Note: the PDK is modified. The flow below ran on IHP SG13G2 with a modified .lib file, in which the cells' delays, pin capacitances and power were randomly rescaled. The results are therefore not those of the original IHP SG13G2. The other PDK files (.lef, .gds, wire RC) are unchanged.

**config.mk**
```make
export PLATFORM = ihp-sg13g2
export DESIGN_NAME = crc32_frame_sched
export DESIGN_NICKNAME = d
export VERILOG_FILES = /design/src/rtl/crc32_sched_pkg.sv /design/src/rtl/crc32_serial_engine.sv /design/src/rtl/crc32_frame_sched.sv
export SDC_FILE = /design/constraint.sdc
export NUM_CORES = 1
export LEC_CHECK = 0
export BUFFER_PORTS_ARGS = -buffer_cell sg13g2_buf_2
export CORE_ASPECT_RATIO = 0.8
export CORE_MARGIN = 20
export CORE_UTILIZATION = 51
export DETAILED_ROUTE_END_ITERATION = 12
export LIB_FILES = /design/modified/sg13g2_stdcell_typ_1p20V_25C.lib
export PLACE_DENSITY_LB_ADDON = 0.2
export REMOVE_ABC_BUFFERS = 1
export SYNTH_ARGS = -nofsm -noshare
export SYNTH_HDL_FRONTEND = slang
export SYNTH_HIERARCHICAL = 1
export SYNTH_SLANG_ARGS = --single-unit
```
**constraint.sdc**
```tcl
create_clock -name clk -period 0.8 [get_ports clk]
set_clock_uncertainty 0.1 [all_clocks]
set_input_delay 0.16 -clock clk [delete_from_list [all_inputs] [get_ports clk]]
set_output_delay 0.16 -clock clk [all_outputs]
set_load 0.005 [all_outputs]
```
**src/rtl/crc32_sched_pkg.sv**
```systemverilog
// Shared constants, FSM state type and the single-bit CRC-32 update used by
// the frame scheduler and its serial engine.
package crc32_sched_pkg;

    localparam logic [31:0] CRC_POLY   = 32'h04C1_1DB7;
    localparam logic [31:0] CRC_INIT   = 32'hFFFF_FFFF;
    localparam logic [31:0] CRC_XOROUT = 32'hFFFF_FFFF;

    typedef enum logic [1:0] {
        IDLE  = 2'd0,
        LOAD  = 2'd1,
        SHIFT = 2'd2,
        DONE  = 2'd3
    } state_t;

    // One MSB-first, non-reflected CRC step for a single data bit.
    function automatic logic [31:0] crc_bit_step(input logic [31:0] crc_in, input logic bit_in);
        logic fb;
        fb = crc_in[31] ^ bit_in;
        return {crc_in[30:0], 1'b0} ^ (fb ? CRC_POLY : 32'h0000_0000);
    endfunction

endpackage

```
**src/rtl/crc32_serial_engine.sv**
```systemverilog
// Bit-serial CRC-32 remainder register: init reloads the seed, shift_en folds
// in one data bit per clock.
module crc32_serial_engine
    import crc32_sched_pkg::*;
(
    input  logic        clk,
    input  logic        rst,
    input  logic        init,
    input  logic        shift_en,
    input  logic        bit_in,
    output logic [31:0] crc
);

    logic [31:0] crc_r;

    // Remainder register; init takes priority over a shift in the same cycle.
    always_ff @(posedge clk or negedge rst) begin
        if (!rst) begin
            crc_r <= CRC_INIT;
        end else if (init) begin
            crc_r <= CRC_INIT;
        end else if (shift_en) begin
            crc_r <= crc_bit_step(crc_r, bit_in);
        end else begin
            crc_r <= crc_r;
        end
    end

    assign crc = crc_r;

endmodule

```
**src/rtl/crc32_frame_sched.sv**
```systemverilog
// Round-robin scheduler sharing one bit-serial CRC-32 engine among NUM_REQ
// byte streams; a grant is held for a whole frame. Build option
// CRC32_FINAL_XOR_EN selects CRC-32/BZIP2 output, otherwise CRC-32/MPEG-2.
module crc32_frame_sched
    import crc32_sched_pkg::*;
#(
    parameter int NUM_REQ = 2,
    parameter int ID_W    = 3
) (
    input  logic                 clk,
    input  logic                 rst,
    input  logic [NUM_REQ-1:0]   req_valid,
    input  logic [8*NUM_REQ-1:0] req_data,
    input  logic [NUM_REQ-1:0]   req_last,
    output logic [NUM_REQ-1:0]   req_ready,
    output logic                 busy,
    output logic                 crc_valid,
    output logic [31:0]          crc_out,
    output logic [ID_W-1:0]      crc_id
);

    function automatic logic [NUM_REQ-1:0] onehot(input logic [ID_W-1:0] idx);
        return {{(NUM_REQ-1){1'b0}}, 1'b1} << idx;
    endfunction

    state_t              state_r;
    logic [ID_W-1:0]     gnt_r;
    logic [ID_W-1:0]     last_grant_r;
    logic [2:0]          bit_cnt_r;
    logic [7:0]          byte_r;
    logic                last_r;
    logic [NUM_REQ-1:0]  ready_r;
    logic                busy_r;
    logic                crc_valid_r;
    logic [31:0]         crc_out_r;
    logic [ID_W-1:0]     crc_id_r;

    logic                pick_found_s;
    logic [ID_W-1:0]     pick_idx_s;
    logic [ID_W-1:0]     cand_s;
    logic                hs_s;
    logic                engine_init_s;
    logic                engine_shift_s;
    logic [31:0]         engine_crc_s;
    logic [31:0]         final_crc_s;
    logic [7:0]          gnt_byte_s;
    logic                gnt_last_s;

    // Round-robin search starting just after the previous frame's owner.
    always_comb begin
        pick_found_s = 1'b0;
        pick_idx_s   = '0;
        cand_s       = '0;
        for (int off = 1; off <= NUM_REQ; off++) begin
            cand_s = ID_W'((int'(last_grant_r) + off) % NUM_REQ);
            if (!pick_found_s && |(req_valid & onehot(cand_s))) begin
                pick_found_s = 1'b1;
                pick_idx_s   = cand_s;
            end else begin
                pick_found_s = pick_found_s;
            end
        end
    end

    // ready_r only ever holds the granted bit, so the AND isolates the owner.
    assign hs_s           = |(req_valid & ready_r);
    assign gnt_byte_s     = 8'(req_data >> {gnt_r, 3'b000});
    assign gnt_last_s     = |(req_last & onehot(gnt_r));
    assign engine_init_s  = (state_r == IDLE) && pick_found_s;
    assign engine_shift_s = (state_r == SHIFT);

`ifdef CRC32_FINAL_XOR_EN
    assign final_crc_s = engine_crc_s ^ CRC_XOROUT;
`else
    assign final_crc_s = engine_crc_s;
`endif

    crc32_serial_engine u_engine (
        .clk      (clk),
        .rst      (rst),
        .init     (engine_init_s),
        .shift_en (engine_shift_s),
        .bit_in   (byte_r[7]),
        .crc      (engine_crc_s)
    );

    // Frame FSM: arbitration, byte capture, bit counting and registered outputs.
    always_ff @(posedge clk or negedge rst) begin
        if (!rst) begin
            state_r      <= IDLE;
            gnt_r        <= '0;
            last_grant_r <= ID_W'(NUM_REQ - 1);
            bit_cnt_r    <= 3'd0;
            byte_r       <= 8'h00;
            last_r       <= 1'b0;
            ready_r      <= '0;
            busy_r       <= 1'b0;
            crc_valid_r  <= 1'b0;
            crc_out_r    <= 32'h0000_0000;
            crc_id_r     <= '0;
        end else begin
            crc_valid_r <= 1'b0;
            case (state_r)
                IDLE: begin
                    if (pick_found_s) begin
                        gnt_r   <= pick_idx_s;
                        ready_r <= onehot(pick_idx_s);
                        busy_r  <= 1'b1;
                        state_r <= LOAD;
                    end else begin
                        state_r <= IDLE;
                    end
                end
                LOAD: begin
                    // A stalled requester keeps its grant; the frame is never abandoned.
                    if (hs_s) begin
                        byte_r    <= gnt_byte_s;
                        last_r    <= gnt_last_s;
                        bit_cnt_r <= 3'd0;
                        ready_r   <= '0;
                        state_r   <= SHIFT;
                    end else begin
                        state_r <= LOAD;
                    end
                end
                SHIFT: begin
                    byte_r    <= {byte_r[6:0], 1'b0};
                    bit_cnt_r <= bit_cnt_r + 3'd1;
                    if (bit_cnt_r == 3'd7) begin
                        if (last_r) begin
                            state_r <= DONE;
                        end else begin
                            ready_r <= onehot(gnt_r);
                            state_r <= LOAD;
                        end
                    end else begin
                        state_r <= SHIFT;
                    end
                end
                DONE: begin
                    crc_valid_r  <= 1'b1;
                    crc_out_r    <= final_crc_s;
                    crc_id_r     <= gnt_r;
                    last_grant_r <= gnt_r;
                    busy_r       <= 1'b0;
                    state_r      <= IDLE;
                end
                default: begin
                    ready_r <= '0;
                    busy_r  <= 1'b0;
                    state_r <= IDLE;
                end
            endcase
        end
    end

    assign req_ready = ready_r;
    assign busy      = busy_r;
    assign crc_valid = crc_valid_r;
    assign crc_out   = crc_out_r;
    assign crc_id    = crc_id_r;

endmodule

```
**ihp-sg13g2_excerpts/config.mk**
```make
# Some lines of ihp-sg13g2/config.mk
# A value set with ?= is a default, which the design's own settings replace.
export DONT_USE_CELLS += \
sg13g2_lgcp_1 \
sg13g2_sighold \
sg13g2_slgcp_1 \
sg13g2_dfrbp_2
export MIN_ROUTING_LAYER    ?= Metal2
export MAX_ROUTING_LAYER    ?= Metal5
```
**ihp-sg13g2_excerpts/tech.lef**
```lef
# Some lines of ihp-sg13g2/lef/sg13g2_tech.lef
LAYER Metal2
  TYPE ROUTING ;
  DIRECTION VERTICAL ;
  PITCH 0.48 ;
  WIDTH 0.20 ;
END Metal2
LAYER Metal3
  TYPE ROUTING ;
  DIRECTION HORIZONTAL ;
  PITCH 0.42 ;
  WIDTH 0.20 ;
END Metal3
LAYER Metal4
  TYPE ROUTING ;
  DIRECTION VERTICAL ;
  PITCH 0.48 ;
  WIDTH 0.20 ;
END Metal4
LAYER Metal5
  TYPE ROUTING ;
  DIRECTION HORIZONTAL ;
  PITCH 0.42 ;
  WIDTH 0.20 ;
END Metal5
# Some lines of ihp-sg13g2/lef/sg13g2_stdcell.lef
SITE CoreSite
  CLASS CORE ;
  SIZE 0.48 BY 3.78 ;
END CoreSite
```
**ihp-sg13g2_excerpts/setRC.tcl**
```tcl
# Some lines of ihp-sg13g2/setRC.tcl
# kohm/um and pF/um, for estimates until the routed wires are extracted.
set_layer_rc -layer Metal2 -resistance 2.53519E-03 -capacitance 1.69121E-04
set_layer_rc -layer Metal3 -resistance 1.54329E-03 -capacitance 1.82832E-04
set_layer_rc -layer Metal4 -resistance 6.31424E-04 -capacitance 1.66454E-04
set_layer_rc -layer Metal5 -resistance 6.84051E-04 -capacitance 8.57431E-05
set_wire_rc -signal -resistance 2.07259E-03 -capacitance 1.73072E-04
set_wire_rc -clock -resistance 2.48603E-03 -capacitance 1.44812E-04
```
**ihp-sg13g2_excerpts/modified/cells.lib**
```liberty
/* modified .lib: these are not the original PDK's values */
/* An excerpt, not the whole library; the values are the modified ones that the flow read. It holds,
   for a selection of cell families, the type with the most instances after synthesis (run 1). It
   also covers part of the worst setup path after layout (run 1). Delay tables are given for some
   arcs of that path, cut to the rows and columns near its slews and loads. Further tables are
   examples, with their first few index points only. Everything else is left out. */
/* /design/modified/sg13g2_stdcell_typ_1p20V_25C.lib (modified) */
library (sg13g2_stdcell_typ_1p20V_25C) {
  delay_model : table_lookup;
  capacitive_load_unit (1,pf);
  leakage_power_unit : "1pW";
  time_unit : "1ns";
  voltage_unit : "1V";
  nom_voltage : 1.2;
  power_lut_template (POWER_7x7ds1) {
    variable_1 : input_transition_time;
    variable_2 : total_output_net_capacitance;
  }
  lu_table_template (TIMING_DELAY_7x7ds1) {
    variable_1 : input_net_transition;
    variable_2 : total_output_net_capacitance;
  }
  power_lut_template (passive_POWER_7x1ds1) {
    variable_1 : input_transition_time;
  }
  cell (sg13g2_a21oi_1) {
    area : 9.072;
    cell_leakage_power : 239.257;
    pin (Y) {
      direction : "output";
      function : "!((A1*A2)+B1)";
      timing () {
        related_pin : "A2";
        timing_sense : negative_unate;
        timing_type : combinational;
        cell_fall (TIMING_DELAY_7x7ds1) {
          index_1 ("0.0186, 0.0966");
          index_2 ("0.001, 0.0234, 0.039");
          values ( \
            "0.024924, 0.0787985, 0.115284", \
            "0.0413394, 0.100082, 0.136871" \
          );
        }
      }
      internal_power () {
        related_pin : "B1";
        rise_power (POWER_7x7ds1) {
          index_1 ("0.0186, 0.0966");
          index_2 ("0.001, 0.0234, 0.039");
          values ( \
            "0.00251345, 0.00301494, 0.00296867", \
            "0.00244683, 0.00273601, 0.00278984" \
          );
        }
      }
    }
    pin (A1) {
      direction : "input";
      capacitance : 0.00271253;
    }
    pin (A2) {
      direction : "input";
      capacitance : 0.00274454;
    }
    pin (B1) {
      direction : "input";
      capacitance : 0.00259046;
    }
  }
  cell (sg13g2_and3_1) {
    area : 12.7008;
    cell_leakage_power : 398.921;
    pin (X) {
      direction : "output";
      function : "(A*B*C)";
      timing () {
        related_pin : "A";
        timing_sense : positive_unate;
        timing_type : combinational;
        cell_rise (TIMING_DELAY_7x7ds1) {
          index_1 ("0.0186, 0.0966");
          index_2 ("0.001, 0.0234");
          values ( \
            "0.0611323, 0.112545", \
            "0.082756, 0.134516" \
          );
        }
      }
    }
    pin (A) {
      direction : "input";
      capacitance : 0.00289072;
    }
    pin (B) {
      direction : "input";
      capacitance : 0.00286643;
    }
    pin (C) {
      direction : "input";
      capacitance : 0.00287563;
    }
  }
  cell (sg13g2_buf_1) {
    area : 7.2576;
    cell_leakage_power : 150.031;
    pin (X) {
      direction : "output";
      function : "A";
      timing () {
        related_pin : "A";
        timing_sense : positive_unate;
        timing_type : combinational;
        cell_rise (TIMING_DELAY_7x7ds1) {
          index_1 ("0.0186, 0.0966");
          index_2 ("0.0234, 0.039, 0.0648");
          values ( \
            "0.0588106, 0.0810344, 0.117718", \
            "0.0761063, 0.0983663, 0.134992" \
          );
        }
      }
    }
    pin (A) {
      direction : "input";
      capacitance : 0.00208232;
    }
  }
  cell (sg13g2_dfrbpq_1) {
    area : 48.9888;
    cell_leakage_power : 1102.71;
    pin (Q) {
      direction : "output";
      function : "IQ";
    }
    pin (CLK) {
      direction : "input";
      capacitance : 0.00299125;
      internal_power () {
        rise_power (passive_POWER_7x1ds1) {
          index_1 ("0.0186, 0.0966");
          values ( \
            "0.0133666, 0.0128992" \
          );
        }
      }
    }
    pin (D) {
      direction : "input";
      capacitance : 0.00153319;
    }
    pin (RESET_B) {
      direction : "input";
      capacitance : 0.00549359;
    }
    ff (IQ,IQN) {
      clear : "RESET_B'";
      clocked_on : "CLK";
      next_state : "D";
    }
  }
  cell (sg13g2_dfrbpq_2) {
    area : 50.8032;
    pin (Q) {
      direction : "output";
      function : "IQ";
      timing () {
        related_pin : "CLK";
        timing_sense : non_unate;
        timing_type : rising_edge;
        cell_fall (TIMING_DELAY_7x7ds1) {
          index_1 ("0.0186, 0.0966");
          index_2 ("0.001, 0.0468");
          values ( \
            "0.130101, 0.178752", \
            "0.159411, 0.208006" \
          );
        }
      }
    }
    pin (CLK) {
      direction : "input";
      capacitance : 0.00300138;
    }
    pin (D) {
      direction : "input";
      capacitance : 0.00153714;
    }
    pin (RESET_B) {
      direction : "input";
      capacitance : 0.00554118;
    }
    ff (IQ,IQN) {
      clear : "RESET_B'";
      clocked_on : "CLK";
      next_state : "D";
    }
  }
  cell (sg13g2_inv_1) {
    area : 5.4432;
    cell_leakage_power : 90.7246;
    pin (Y) {
      direction : "output";
      function : "!(A)";
    }
    pin (A) {
      direction : "input";
      capacitance : 0.00346961;
    }
  }
  cell (sg13g2_inv_2) {
    area : 7.2576;
    pin (Y) {
      direction : "output";
      function : "!(A)";
      timing () {
        related_pin : "A";
        timing_sense : negative_unate;
        timing_type : combinational;
        cell_rise (TIMING_DELAY_7x7ds1) {
          index_1 ("0.0186, 0.0966");
          index_2 ("0.001, 0.0468, 0.078");
          values ( \
            "0.013769, 0.0649126, 0.0982127", \
            "0.0259209, 0.0975713, 0.132207" \
          );
        }
      }
    }
    pin (A) {
      direction : "input";
      capacitance : 0.0068666;
    }
  }
  cell (sg13g2_mux2_1) {
    area : 18.144;
    cell_leakage_power : 608.457;
    pin (X) {
      direction : "output";
      function : "(!S*A0)+(S*A1)";
      timing () {
        related_pin : "A0";
        timing_sense : positive_unate;
        timing_type : combinational;
        cell_rise (TIMING_DELAY_7x7ds1) {
          index_1 ("0.0186, 0.0966, 0.174");
          index_2 ("0.001, 0.0234, 0.039");
          values ( \
            "0.0645429, 0.122237, 0.158501", \
            "0.0935559, 0.151521, 0.187865", \
            "0.113299, 0.171994, 0.208454" \
          );
        }
      }
      internal_power () {
        related_pin : "S";
        rise_power (POWER_7x7ds1) {
          index_1 ("0.0186, 0.0966");
          index_2 ("0.001, 0.0234");
          values ( \
            "0.0127075, 0.0132403", \
            "0.0125796, 0.0130854" \
          );
        }
      }
    }
    pin (A0) {
      direction : "input";
      capacitance : 0.00239127;
    }
    pin (A1) {
      direction : "input";
      capacitance : 0.00248076;
    }
    pin (S) {
      direction : "input";
      capacitance : 0.00434327;
    }
  }
  cell (sg13g2_nand2_1) {
    area : 7.2576;
    cell_leakage_power : 214.488;
    pin (Y) {
      direction : "output";
      function : "!(A*B)";
    }
    pin (A) {
      direction : "input";
      capacitance : 0.00256848;
    }
    pin (B) {
      direction : "input";
      capacitance : 0.00265053;
    }
  }
  cell (sg13g2_nand2b_1) {
    area : 9.072;
    pin (Y) {
      direction : "output";
      function : "!(!A_N*B)";
      timing () {
        related_pin : "A_N";
        timing_sense : positive_unate;
        timing_type : combinational;
        cell_rise (TIMING_DELAY_7x7ds1) {
          index_1 ("0.0186, 0.0966");
          index_2 ("0.001, 0.0234");
          values ( \
            "0.0328166, 0.0740647", \
            "0.0538279, 0.0954356" \
          );
        }
      }
    }
    pin (A_N) {
      direction : "input";
      capacitance : 0.00199554;
    }
    pin (B) {
      direction : "input";
      capacitance : 0.00269258;
    }
  }
  cell (sg13g2_nor2_1) {
    area : 7.2576;
    cell_leakage_power : 247.112;
    pin (Y) {
      direction : "output";
      function : "!(A+B)";
      timing () {
        related_pin : "A";
        timing_sense : negative_unate;
        timing_type : combinational;
        cell_rise (TIMING_DELAY_7x7ds1) {
          index_1 ("0.0186, 0.0966");
          index_2 ("0.001, 0.0234");
          values ( \
            "0.0398505, 0.164271", \
            "0.0623301, 0.193838" \
          );
        }
      }
    }
    pin (A) {
      direction : "input";
      capacitance : 0.00276702;
    }
    pin (B) {
      direction : "input";
      capacitance : 0.00265634;
    }
  }
  cell (sg13g2_o21ai_1) {
    area : 9.072;
    cell_leakage_power : 173.497;
    pin (Y) {
      direction : "output";
      function : "!((A1+A2)*B1)";
      timing () {
        related_pin : "A1";
        timing_sense : negative_unate;
        timing_type : combinational;
        cell_rise (TIMING_DELAY_7x7ds1) {
          index_1 ("0.0186, 0.0966");
          index_2 ("0.001, 0.0234, 0.039");
          values ( \
            "0.0347576, 0.116286, 0.172112", \
            "0.0495811, 0.133137, 0.189109" \
          );
        }
      }
    }
    pin (A1) {
      direction : "input";
      capacitance : 0.0028321;
    }
    pin (A2) {
      direction : "input";
      capacitance : 0.0028061;
    }
    pin (B1) {
      direction : "input";
      capacitance : 0.00269609;
    }
  }
  cell (sg13g2_tielo) {
    area : 7.2576;
    cell_leakage_power : 107.597;
    pin (L_LO) {
      direction : "output";
      function : "0";
    }
  }
  cell (sg13g2_xnor2_1) {
    area : 14.5152;
    cell_leakage_power : 284.36;
    pin (Y) {
      direction : "output";
      function : "!(A^B)";
      timing () {
        related_pin : "A";
        timing_sense : non_unate;
        timing_type : combinational;
        cell_rise (TIMING_DELAY_7x7ds1) {
          index_1 ("0.0186, 0.0966");
          index_2 ("0.001, 0.0234");
          values ( \
            "0.0299179, 0.102528", \
            "0.0450658, 0.120221" \
          );
        }
      }
    }
    pin (A) {
      direction : "input";
      capacitance : 0.00489096;
    }
    pin (B) {
      direction : "input";
      capacitance : 0.00442683;
    }
  }
}
```
# results with the modified .lib
# After elaboration in Yosys (flattened, before gate mapping)

Index checks and enable logic that the tools add are counted.

Latch bits: 0
Memories: 0
Memory bits (read-only): 0
Output and inout port bits: 39
RAM bits: 0
Register bits after elaboration: 89
Logic and storage cells: 77

Add/subtract/negate cells: 3
Mux-type cells: 24
Div/mod/pow operators: 0
Reduce and logical (&&, ||, !) cells: 17
Magnitude comparators: 0
Bitwise operators: 8
Shift operators: 5
Multiply operators: 0
Equality and inequality tests: 8

Operators with widths:

| operator              | number |
|---|---|
| $mux W32              | 2 |
| $xor A32 B32 Y32      | 1 |
| $mux W27              | 1 |
| $pmux W8 S2           | 1 |
| $shr A16 B6 Y8        | 1 |
| $mux W2               | 7 |
| $shl A1 B3 Y2 const A | 4 |
| $mux W3               | 3 |
| $and A2 B2 Y2         | 4 |
| $mux W8               | 1 |
| $pmux W2 S4           | 1 |
| $reduce_and A2 Y1     | 4 |
| $reduce_or A2 Y1      | 4 |
| $ne A2 B2 Y1 const B  | 3 |
| $pmux W2 S3           | 1 |
| $pmux W3 S2           | 1 |
| $reduce_bool A2 Y1    | 3 |
| $mux W1               | 5 |
| $reduce_and A5 Y1     | 1 |
| $eq A2 B2 Y1 const B  | 2 |
| $add A3 B1 Y3 const B | 1 |
| $eq A3 B3 Y1 const B  | 1 |
| $reduce_bool A3 Y1    | 1 |
| $add A1 B1 Y1 const B | 2 |
| other kinds (8)       | 10 |

# Depth between registers and ports, before layout

Gate-level depths: netlist (run 1).

Word-level depth: 12
Mapped depth: 7

# By module

The synthesis (run 1) kept the hierarchy.

By module, submodules not included:

| module              | instances | area an instance (µm²) | cells an instance |
|---|---|---|---|
| crc32_frame_sched   | 1         | 4125.6                 | 177 |
| crc32_serial_engine | 1         | 2770.6                 | 172 |

# Worst setup path before layout (run 1)

OpenSTA, ideal clock, no wires.

Kind: register to register
Start point: register state_r[0]
End point: register u_engine.crc_r[13], in the netlist u_engine/crc[13]
Data required time: 0.609 ns
Path buffers: 2
Arrival time: 0.546 ns
Cell stages (with the launch flop): 6
Clock period less this slack: 0.738 ns
Slack: 0.062 ns
Path through: dfrbpq_1 > nor2_1 > nor2b_1 > buf_1 > buf_1 > a21oi_1

Word-level cells in the longest chain between the ends: 3

Ends and longest elaborated chain:

| element                                        | line                      | RTL |
|---|---|---|
| from (decl)                                    | crc32_frame_sched.sv:26   | `state_t state_r;` |
| from (signal assigned)                         | crc32_frame_sched.sv:90   | `state_r <= IDLE;` |
| from (signal assigned)                         | crc32_frame_sched.sv:109  | `state_r <= LOAD;` |
| from (signal assigned)                         | crc32_frame_sched.sv:111  | `state_r <= IDLE;` |
| $logic_not A2 Y1 *                             | crc32_frame_sched.sv:69   | `assign engine_init_s = (state_r == IDLE) && pick_found_s;` |
| $logic_and A1 B1 Y1 *                          | crc32_frame_sched.sv:69   |  |
| via engine_init_s                              | crc32_frame_sched.sv:42   | `logic engine_init_s;` |
| $mux W32 or $reduce_bool A2 Y1 (tied branches) | -                         |  |
| to (signal assigned)                           | crc32_serial_engine.sv:23 | `crc_r <= crc_bit_step(crc_r, bit_in);` |
| to (signal assigned)                           | crc32_serial_engine.sv:25 | `crc_r <= crc_r;` |
| to (decl)                                      | crc32_serial_engine.sv:14 | `logic [31:0] crc_r;` |

Mark *: on every way through the listed nets, which the timed path passes. The rest lies on a longest branch.
A chain may end at the register's enable or synchronous reset.

# Final worst setup path (run 1)

Start point: register state_r[0]
End point: register u_engine.crc_r[9], in the netlist u_engine/crc[9]

Word-level cells in the longest chain between the ends: 3

Ends and longest elaborated chain:

| element                                        | line |
|---|---|
| $logic_not A2 Y1                               | crc32_frame_sched.sv:69 |
| $logic_and A1 B1 Y1                            | crc32_frame_sched.sv:69 |
| $mux W32 or $reduce_bool A2 Y1 (tied branches) | - |

Several ways; a longest one is shown, not always the timed one.

# The excerpt's cells in the synthesized netlist (run 1)

Cells by type:

| library cell                  | number | area of all instances (µm²) |
|---|---|---|
| dfrbpq_1                      | 85     | 4164.0 |
| mux2_1                        | 44     | 798.3 |
| inv_1                         | 43     | 234.1 |
| a21oi_1                       | 36     | 326.6 |
| o21ai_1                       | 27     | 244.9 |
| nand2_1                       | 25     | 181.4 |
| nand2b_1                      | 23     | 208.7 |
| xnor2_1                       | 14     | 203.2 |
| buf_1                         | 13     | 94.3 |
| nor2_1                        | 5      | 36.3 |
| inv_2                         | 2      | 14.5 |
| and3_1                        | 1      | 12.7 |
| tielo                         | 1      | 7.3 |
| types not in the excerpt (11) | 30     | 369.8 |
| all cells                     | 349    | 6896.2 |

# Slew, load and delay along the final worst setup path (run 1)

With extracted wires. A load is pins plus wire; the timer also models wire resistance, so a delay can differ from the table's value at that load.

Kind: register to register
Clock arrival at the launching flip-flop: 0.1507 ns

Arc by arc:

| library cell | pins     | transitions  | input wire delay (ns) | input transition (ns) | output load (pF) | cell delay (ns) | arrival at the output (ns) |
|---|---|---|---|---|---|---|---|
| dfrbpq_2     | CLK to Q | rise to fall | 0.0000                | 0.0155                | 0.0292           | 0.1586          | 0.3093 |
| nand2b_2     | A_N to Y | fall to fall | 0.0005                | 0.0448                | 0.0268           | 0.0978          | 0.4076 |
| inv_2        | A to Y   | fall to rise | 0.0003                | 0.0597                | 0.0188           | 0.0442          | 0.4521 |
| buf_8        | A to X   | rise to rise | 0.0001                | 0.0392                | 0.0353           | 0.0403          | 0.4926 |
| buf_2        | A to X   | rise to rise | 0.0005                | 0.0157                | 0.0266           | 0.0477          | 0.5408 |
| buf_1        | A to X   | rise to rise | 0.0005                | 0.0324                | 0.0289           | 0.0696          | 0.6108 |
| nand2b_1     | A_N to Y | rise to rise | 0.0002                | 0.0630                | 0.0048           | 0.0519          | 0.6629 |
| a21oi_1      | A2 to Y  | rise to fall | 0.0000                | 0.0240                | 0.0041           | 0.0336          | 0.6966 |

Arrival time: 0.6966 ns
Data required time: 0.7607 ns
Slack: 0.0641 ns

# results with the modified .lib
==> qor.yml, run 1 <==
status: "finished with violations"
violations: "fanout limit"
synth_warnings: 4
fin_ws_ns: 0.0641
drc: 0
nWellTaps: 0
cap_violations: 0
ir_drop_mv: 20.9
synth_cell_types: 24
drt_pre_antenna_iters: 4
yosysTopAreaCell: "dfrbpq_1"
initial_utilization: 0.541
clock_latency_ns: 0.15
p_leak_nw: 634
overflow: 0
worstMarginPinSlew_ns: 0.127
cellPowerDensity_mw_per_mm2: 1990
synth_area_per_cell_um2: 19.8
worst-r2r-setup-slack_ns: 0.06
ant_nets: 0
syn2layout_area_growth_pct: 18.1
cts_sinks: 85
wirelength_mm: 11.2
numCtsBuffers: 17
port_buffers: 58
wl_per_cell_um: 23.9
fillers: 630
antenna_found_initial: 0
antenna_cells: 0
gp_congestion: 0.491
relSlewSlack: 0.949
synth_area_leaders: "dfrbpq_1, mux2_1, a21oi_1"
required_ns: 0.76
fanout_violations: 1
period_needed_ns: 0.736
ctsHoldBuffers: 0
viasPerCell: 5.64
cts_setup_buffers: 0
fp-row-count: 26
grt_pass1_vias: 2949
cts_tree: "done"
cts_root_buffer: "buf_4"
stdcell_count: 469
synth_cells: 349
fin_nets: 482
cts-htree-levels: 4
regArea_mm2: 0.00417
fmax_mhz: 1360
synth-seq-cells: 85
die_h_um: 144
grt_max_degree: 17
hp-class: "in2reg"
setup.worst_path.end_class: "flip-flop"
wl_metal3_mm: 5.23
fp.coreArea_mm2: 0.0127
clk_pin_slew_ns: 0.02
die_w_um: 170
metal2_length_mm: 5.89
finalSetupViolCount: 0
worst-path-max-fanout: 8
routed-via-count: 2644
grt_pass1_wl_mm: 18.1
fin_tns_setup_ns: 0
dp_cells: 441
post_cts_resized: 0
post-place-ws_ns: 0.0357
rsz0062_at_grt: "false"
io_pins: 61
dieArea_mm2: 0.0245
netlist.area_leader.share: 0.604
ys_seq_area_frac: 0.604
gr-usage-all-layers: 0.0645
critPathArrivalTime_ns: 0.70
path_class: "reg2reg"
cts_buffer_depth: 2
dp_hpwl_mm: 8.61
synthesis.area_mm2: 0.00690
first_iter_violations: 126
final_layout_size_suffix_gt1_frac: 0.215
crit_path_start_kind: "flip-flop"
dr_wl_metal4_um: 73
hold_violations: 0
multi_input_area_mm2: 0.00226
period_share: 0.920
drv_slew: 0
[layout by cell type (no fill, tap or decap)]
cell type / Yosys / layout
buf_4: 0 / 3
nor2b_2: 0 / 1
dfrbpq_2: 0 / 1
tielo: 1 / 2
mux2_1: 44 / 44
buf_8: 4 / 19
and2_1: 1 / 1
a21o_1: 2 / 2
dfrbpq_1: 85 / 84
nand2b_1: 23 / 23
nor3_1: 1 / 1
buf_1: 13 / 35
a22oi_1: 9 / 9
xnor2_1: 14 / 14
and3_1: 1 / 1
o21ai_1: 27 / 27
nor2_2: 3 / 3
nand2_1: 25 / 25
nand2b_2: 1 / 1
buf_2: 3 / 71
inv_2: 2 / 2
inv_1: 43 / 54
nor2_1: 5 / 5
a21oi_1: 36 / 36
xor2_1: 1 / 1
nand3_1: 4 / 4
[metrics by stage]
step / power [mW] / util / hold slack, ns / instance area, µm²
after floorplan: 11.9 / - / 0.0888 / 6690
after global placement: 13.4 / 0.603 / 0.0931 / 7690
after detailed placement: 13.5 / 0.603 / 0.0928 / 7690
after CTS: 16.4 / 0.639 / 0.0170 / 8140
after global routing: 17.0 / 0.639 / 0.0260 / 8140
final: 16.2 / 0.639 / 0.0246 / 8140
[report_power, final]
| group | internal [mW] | switching, mW | total [mW] |
|---|---|---|---|
| logic | 2.37 | 1.44 | 3.81 |
| registers | 9.06 | 0.540 | 9.60 |
| clock network | 1.71 | 1.12 | 2.83 |
[registers in the layout, summed over array words and instances, names as in the netlist]
register and flops:
last_grant_r 1, crc_id 1, busy 1, crc_out 32, u_engine/crc 32, crc_valid 1
req_ready 2, bit_cnt_r 3, gnt_r 1, byte_r 8, last_r 1, state_r 2
[synthesized netlist by cell type]
cell type	number
a21o_1	2
a21oi_1	36
a22oi_1	9
and2_1	1
and3_1	1
buf_1	13
buf_2	3
buf_8	4
dfrbpq_1	85
inv_1	43
inv_2	2
mux2_1	44
nand2_1	25
nand2b_1	23
nand2b_2	1
nand3_1	4
nor2_1	5
nor2_2	3
nor2b_1	1
nor3_1	1
o21ai_1	27
tielo	1
xnor2_1	14
xor2_1	1
[critical path, cell delays in order, from the launching register on]
cell      delay [ns]
dfrbpq_2        0.16
nand2b_2        0.10
inv_2           0.04
buf_8           0.04
buf_2           0.05
buf_1           0.07
nand2b_1        0.05
a21oi_1         0.03
[routing by layer]
metal | track usage | vias up | share of wire
Metal1 | - | 1442 | -
Metal5 | 0 | - | 0
Metal2 | 0.150 | 1187 | 0.53
Metal4 | 0.000182 | 0 | 0.0065
Metal3 | 0.111 | 15 | 0.47
[final cells by class]
type,instances,area share
Inverter,45,0.0305
Sequential cell,85,0.512
Timing Repair Buffer,111,0.123
Clock buffer,17,0.0481
Tie cell,2,0.00178
Clock inverter,11,0.00735
Multi-Input combinational cell,198,0.278
[path summary, 6_finish.rpt]
path	start	end	depth (start not counted)
max	state_r[0]	u_engine/crc[9]	7
min in group asynchronous	rst	u_engine/crc[17]	1
max in group asynchronous	rst	state_r[1]	3
max reg2reg	state_r[0]	u_engine/crc[9]	7
min	req_valid[1]	gnt_r[0]	3
min reg2reg	crc_id[0]	crc_id[0]	2
[cell families after synthesis]
family,synth area share
DFF,0.604
AOI/OAI and AO/OA,0.101
and+or+nand+nor,0.0797
buffers and inverters,0.0674
muxes,0.116
xor gates and xnor gates,0.0316
other,0.00105
No activity file was read; power rests on OpenSTA's default activity.
==> run 2: changes to the inputs <==
--- a/config.mk
+++ b/config.mk
@@ -7,8 +7,8 @@
 export LEC_CHECK = 0
 export BUFFER_PORTS_ARGS = -buffer_cell sg13g2_buf_2
 export CORE_ASPECT_RATIO = 0.8
-export CORE_MARGIN = 20
 export CORE_UTILIZATION = 51
+export CTS_CLUSTER_SIZE = 8
 export DETAILED_ROUTE_END_ITERATION = 12
 export LIB_FILES = /design/modified/sg13g2_stdcell_typ_1p20V_25C.lib
 export PLACE_DENSITY_LB_ADDON = 0.2
# results with the modified .lib
==> run 2 against run 1 <==
The flow still finishes with violations (fanout limit). Power down 0.24%. Global-route usage up 0.37 points. Sequential share of layout area rose by 0.058 points. Sequential power is essentially flat. Sequential cell count is the same. Core utilization decreased by 2.5 points. Via count grew 1.4%. Critical path depth rose by 1. Count of clock-buffer cells in the layout unchanged. Setup slack worse by 0.0069 ns. Critical path type unchanged. Largest power group unchanged. Highest routed layer unchanged.
==> qor.yml, run 2 (synthesis gave the netlist of run 1 again) <==
status: "finished with violations"
violations: "fanout limit"
p_total_mw: 16.2  # -0.24%
max_stage_delay_ns: 0.15  # about the same
gr-usage-all-layers: 0.0682  # +0.00369
fin_tns_setup_ns: 0  # unchanged
wl_per_cell_um: 23.4  # -1.8%
grt_pass1_wl_mm: 17.8  # -1.4%
metal2_length_mm: 5.80  # -1.5%
post-place-ws_ns: 0.0217  # -0.0140 ns
worstMarginPinSlew_ns: 0.127  # -0.000448 ns
final_area_mm2: 0.00813  # -0.16%
cp_common_cell: "buf_1"
rsz0062_at_grt: "false"
period_needed_ns: 0.743  # +0.00685 ns
wl_metal3_mm: 5.06  # -3.4%
initial_utilization: 0.521  # -0.0201
ant_nets: 0  # unchanged
worstHoldStart: "req_valid[1]"
critPathArrivalTime_ns: 0.70  # about the same
drv_slew: 0  # unchanged
antenna_found_initial: 0  # unchanged
fin_nets: 484  # +0.41%
mostFrequentLayoutCells: "dfrbpq_1, buf_2, inv_1"
clock_latency_ns: 0.15  # about the same
die_h_um: 139  # -3.5%
io_pins: 61  # unchanged
cts_sinks: 85  # unchanged
ctsHoldBuffers: 0  # unchanged
crit_path_start_kind: "flip-flop"
syn2layout_area_growth_pct: 17.9
holdPathStages: 3  # unchanged
mostFrequentLayoutCell: "dfrbpq_1"
wirelength_mm: 11.0  # -1.4%
fanout_violations: 1  # unchanged
reg2regPathDepth: 8  # +1
cp-startpoint: "state_r[1]"
p_leak_nw: 687  # +8.4%
r2r-start: "state_r[1]"
first_iter_violations: 171  # +36%
finalSetupViolCount: 0  # unchanged
gp_congestion: 0.470  # -4.3%
setup.worst_path.end_class: "flip-flop"
port_buffers: 58  # unchanged
overflow: 0  # unchanged
cap_violations: 0  # unchanged
dr_wl_metal4_um: 182  # +150%
period_share: 0.928  # +0.00857
path_class: "reg2reg"
relSlewSlack: 0.949  # about the same
fmax_mhz: 1350  # -0.92%
place_area_mm2: 0.00764  # -0.61%
nWellTaps: 0  # unchanged
grt_max_degree: 17  # unchanged
antenna_cells: 0  # unchanged
viasPerCell: 5.69  # +0.97%
hold_violations: 0  # unchanged
cts_root_buffer: "buf_4"
clk_pin_slew_ns: 0.02  # about the same
cts_tree: "done"
routed-via-count: 2681  # +1.4%
cts_buffer_depth: 2  # unchanged
drt_pre_antenna_iters: 4  # unchanged
fillers: 673  # +6.8%
dieArea_mm2: 0.0229  # -6.3%
die_w_um: 165  # -2.9%
final_layout_size_suffix_gt1_frac: 0.208  # -0.00728
cp_slowest_cell: "dfrbpq_1"
required_ns: 0.76  # about the same
grt_pass1_vias: 2858  # -3.1%
fp.coreArea_mm2: 0.0132  # +3.8%
numCtsBuffers: 17  # unchanged
cellPowerDensity_mw_per_mm2: 1990  # about the same
dp_hpwl_mm: 8.56  # -0.55%
ir_drop_mv: 16.5  # -21%
drc: 0  # unchanged
crit_chain: "buf_1 -> nand2b_2 -> inv_2 -> buf_8 -> buf_4 -> buf_1 -> nand2b_1 -> a21oi_1"
hp-class: "in2reg"
fp-row-count: 27  # +3.8%
cts-htree-levels: 4  # unchanged
fin_ws_ns: 0.0572  # -0.00685 ns
worst-path-max-fanout: 8  # unchanged
==> run 2: power by group <==
group | total (mW) | switching [mW] | internal, mW
sequential | 9.57 | 0.522 | 9.05
combinational | 3.81 | 1.48 | 2.33
clock | 2.81 | 1.10 | 1.71
==> run 2: area by class of cell <==
cell class	instances	area, µm²	area share
flip-flops and latches	85	4160	0.512
multi-input cells	198	2270	0.279
repair buffers	113	983	0.121
clock buffers	17	392	0.0482
inverters	45	249	0.0306
clock inverters	11	59.9	0.00736
tie cells	2	14.5	0.00179
==> run 2: worst paths after layout <==
check / slack (ns) / end
max in group asynchronous: 0.36 / byte_r[2]
max reg2reg: 0.06 / u_engine/crc[24]
min: 0.02 / gnt_r[0]
min in group asynchronous: 0.06 / crc_out[18]
max: 0.06 / u_engine/crc[24]
min reg2reg: 0.11 / byte_r[6]
==> run 2: layer usage <==
metal	vias up	part of all wire	global-route usage
Metal1	1449	-	-
Metal2	1198	0.53	0.164
Metal3	34	0.46	0.113
Metal4	0	0.016	0
Metal5	-	0	0
==> run 2: stage by stage <==
stage / utilization / std cells / hold WS [ns]
after floorplan: - / 330 / 0.0888
after global placement: 0.578 / 439 / 0.0962
after detailed placement: 0.578 / 439 / 0.0970
after CTS: 0.612 / 467 / 0.0155
after global routing: 0.615 / 471 / 0.00691
final: 0.615 / 471 / 0.0247
==> run 2: timing repair <==
action	CTS	global route
setup buffers	0	4
gates resized for setup	0	4
endpoints found under the setup margin	0	21
==> run 2: worst max-delay path, delay by kind of cell, from the launching register on <==
| family | cells | cell delay [ns] |
|---|---|---|
| AO/OA/AOI/OAI | 1 | 0.03 |
| flip-flops | 1 | 0.15 |
| buffers and inverters | 5 | 0.27 |
| AND/OR/NAND/NOR | 2 | 0.10 |
==> run 3: changes to the inputs <==
--- a/config.mk
+++ b/config.mk
@@ -7,7 +7,7 @@
 export LEC_CHECK = 0
 export BUFFER_PORTS_ARGS = -buffer_cell sg13g2_buf_2
 export CORE_ASPECT_RATIO = 0.8
-export CORE_UTILIZATION = 51
+export CORE_UTILIZATION = 52
 export CTS_CLUSTER_SIZE = 8
 export DETAILED_ROUTE_END_ITERATION = 12
 export LIB_FILES = /design/modified/sg13g2_stdcell_typ_1p20V_25C.lib
==> constraint.sdc (replaced) <==
create_clock -name clk -period 0.93 [get_ports clk]
set_clock_uncertainty 0.1 [all_clocks]
set_input_delay 0.186 -clock clk [delete_from_list [all_inputs] [get_ports clk]]
set_output_delay 0.186 -clock clk [all_outputs]
set_load 0.005 [all_outputs]
# results with the modified .lib
==> run 3 against run 2 <==
Worst hold slack better by 0.026 ns. Largest cell class unchanged. Register-to-register slack better by 0.04 ns. Global-route usage hardly changed. The run still ends with fanout limit unresolved. Wire length is 0.35% lower. Non-clock buffer count is 9 lower.
==> qor.yml, run 3 (synthesis gave the netlist of run 1 again) <==
initial_utilization: 0.548  # +0.0261
hold_violations: 0  # unchanged
regArea_mm2: 0.00416  # unchanged
final_layout_size_suffix_gt1_frac: 0.195  # -0.0133
hp-class: "in2reg"
fp.coreArea_mm2: 0.0126  # -4.8%
cts-htree-levels: 4  # unchanged
p_switching_mw: 2.67  # -14%
reg2regPathDepth: 6  # -2
fp-row-count: 26  # -3.7%
wl_per_cell_um: 23.8  # +1.6%
cts_root_buffer: "buf_4"
min_to: "gnt_r[0]"
rr_endpoint: "u_engine/crc[24]"
cts_tree: "done"
fin_nets: 475  # -1.9%
relSlewSlack: 0.914  # -0.0356
worstHoldStart: "req_valid[1]"
worstMarginPinSlew_ns: 0.216  # +0.0893 ns
syn2layout_area_growth_pct: 16.7
cellPowerDensity_mw_per_mm2: 1720  # -13%
critPathTopFamily: "simple AND/OR/NAND/NOR gates"
ant_nets: 0  # unchanged
worst-r2r-setup-slack_ns: 0.10  # +0.04 ns
worst-path-max-fanout: 8  # unchanged
gr-usage-all-layers: 0.0684  # +0.000168
p_comb_frac: 0.229  # -0.006
dp_hpwl_mm: 8.35  # -2.5%
cts_sinks: 85  # unchanged
antenna_found_initial: 0  # unchanged
holdPathStages: 3  # unchanged
place_area_mm2: 0.00760  # -0.57%
p_int_mw: 11.2  # -15%
ctsHoldBuffers: 0  # unchanged
ir_drop_mv: 32.4  # +96%
post_cts_resized: 0  # unchanged
mostFrequentLayoutCell: "dfrbpq_1"
status: "finished with violations"
dieArea_mm2: 0.0226  # -1.5%
final_area_mm2: 0.00805  # -1.0%
port_buffers: 58  # unchanged
swShare: 0.193  # +0.00126
wirelength_mm: 11.0  # -0.35%
antenna_cells: 0  # unchanged
p_total_mw: 13.9  # -14%
grt_max_degree: 17  # unchanged
fillers: 614  # -8.8%
nWellTaps: 0  # unchanged
viasPerCell: 5.86  # +3.0%
cp_common_cell: "buf_1"
path_buf_inv: 3  # -2
p_leak_nw: 633  # -8.0%
r2r-start: "state_r[0]"
gp_congestion: 0.492  # +4.6%
multi_input_area_mm2: 0.00226  # -0.32%
die_w_um: 164  # -0.76%
mostFrequentLayoutCells: "dfrbpq_1, buf_2, inv_1"
die_h_um: 138  # -0.72%
clk_pin_slew_ns: 0.02  # about the same
cp_slowest_cell: "dfrbpq_1"
violations: "fanout limit"
path_class: "reg2reg"
drt_pre_antenna_iters: 4  # unchanged
overflow: 0  # unchanged
finalSetupViolCount: 0  # unchanged
grt_pass1_vias: 2899  # +1.4%
cap_violations: 0  # unchanged
routed-via-count: 2709  # +1.0%
fmax_mhz: 1210  # -10%
crit_path_start_kind: "flip-flop"
period_needed_ns: 0.829  # +0.0864 ns
setup.worst_path.end_class: "flip-flop"
period_share: 0.892  # -0.0369
drv_slew: 0  # unchanged
fanout_violations: 1  # unchanged
required_ns: 0.89  # +0.13 ns
rsz0062_at_grt: "false"
cts_buffer_depth: 2  # unchanged
numCtsBuffers: 17  # unchanged
drc: 0  # unchanged
first_iter_violations: 160  # -6.4%
grt_pass1_wl_mm: 17.7  # -0.40%
cts_setup_buffers: 0  # unchanged
critPathArrivalTime_ns: 0.79  # +0.09 ns
max_stage_delay_ns: 0.17  # +0.02 ns
power_frac_seq: 0.595  # +0.004
io_pins: 61  # unchanged
p_clk_frac: 0.176  # +0.002
clock_latency_ns: 0.15  # about the same
crit_chain: "nor2_1 -> nor2b_1 -> buf_1 -> buf_1 -> buf_1 -> a21oi_1"
[run 3: cell count changes in the layout (fill, tap and decap cells not counted), sizes merged]
cell / change
buf: -9
[run 3: how the worst max path moves through the flow]
stage	start	slack, ns	cells past startpoint	to
after floorplan	state_r[0]	-0.19	5	u_engine/crc[10]
after global placement	state_r[0]	0.15	6	u_engine/crc[13]
after detailed placement	state_r[1]	0.11	6	u_engine/crc[24]
after CTS	state_r[0]	0.10	6	u_engine/crc[24]
after global routing	state_r[0]	0.01	6	u_engine/crc[14]
final	state_r[0]	0.10	6	u_engine/crc[24]
[run 3: through the flow]
step	hold WS, ns	instances	worst slack, ns	utilization	TNS, ns
2_1_floorplan	0.0888	330	-0.193	-	-2.53
3_3_place_gp	0.0985	434	0.150	0.603	0
3_5_place_dp	0.0968	434	0.114	0.603	0
4_1_cts	0.0483	462	0.104	0.639	0
5_1_grt	0.0419	462	0.0122	0.639	0
6_report	0.0510	462	0.101	0.639	0
[run 3: routing by layer]
metal / vias up / wire length, µm / track usage
Metal2: 1209 / 5600 / 0.162
Metal3: 60 / 5060 / 0.114
Metal5: - / 11 / 0
Metal1: 1438 / - / -
Metal4: 2 / 325 / 0.00198
[run 3: power by group through the flow]
| stage | Sequential, mW | Combinational, mW | Clock, mW |
|---|---|---|---|
| final | 8.25 | 3.18 | 2.44 |
| after global routing | 8.37 | 3.50 | 2.62 |
| after CTS | 8.27 | 3.21 | 2.47 |
| after global placement | 8.26 | 3.12 | 0 |
| after floorplan | 8.19 | 2.07 | 0 |
| after detailed placement | 8.29 | 3.19 | 0 |
[run 3: worst min-delay path, cell delays in order]
cell and delay, ns:
buf_2 0.04, nand3_1 0.02, nand2b_1 0.03
[run 3: layout make-up]
cell class | count | area share
clock inverter | 11 | 0.00744
timing repair buffer | 104 | 0.113
tie | 2 | 0.00180
multi-input combinational | 198 | 0.281
sequential | 85 | 0.517
clock buffer | 17 | 0.0487
inverter | 45 | 0.0309
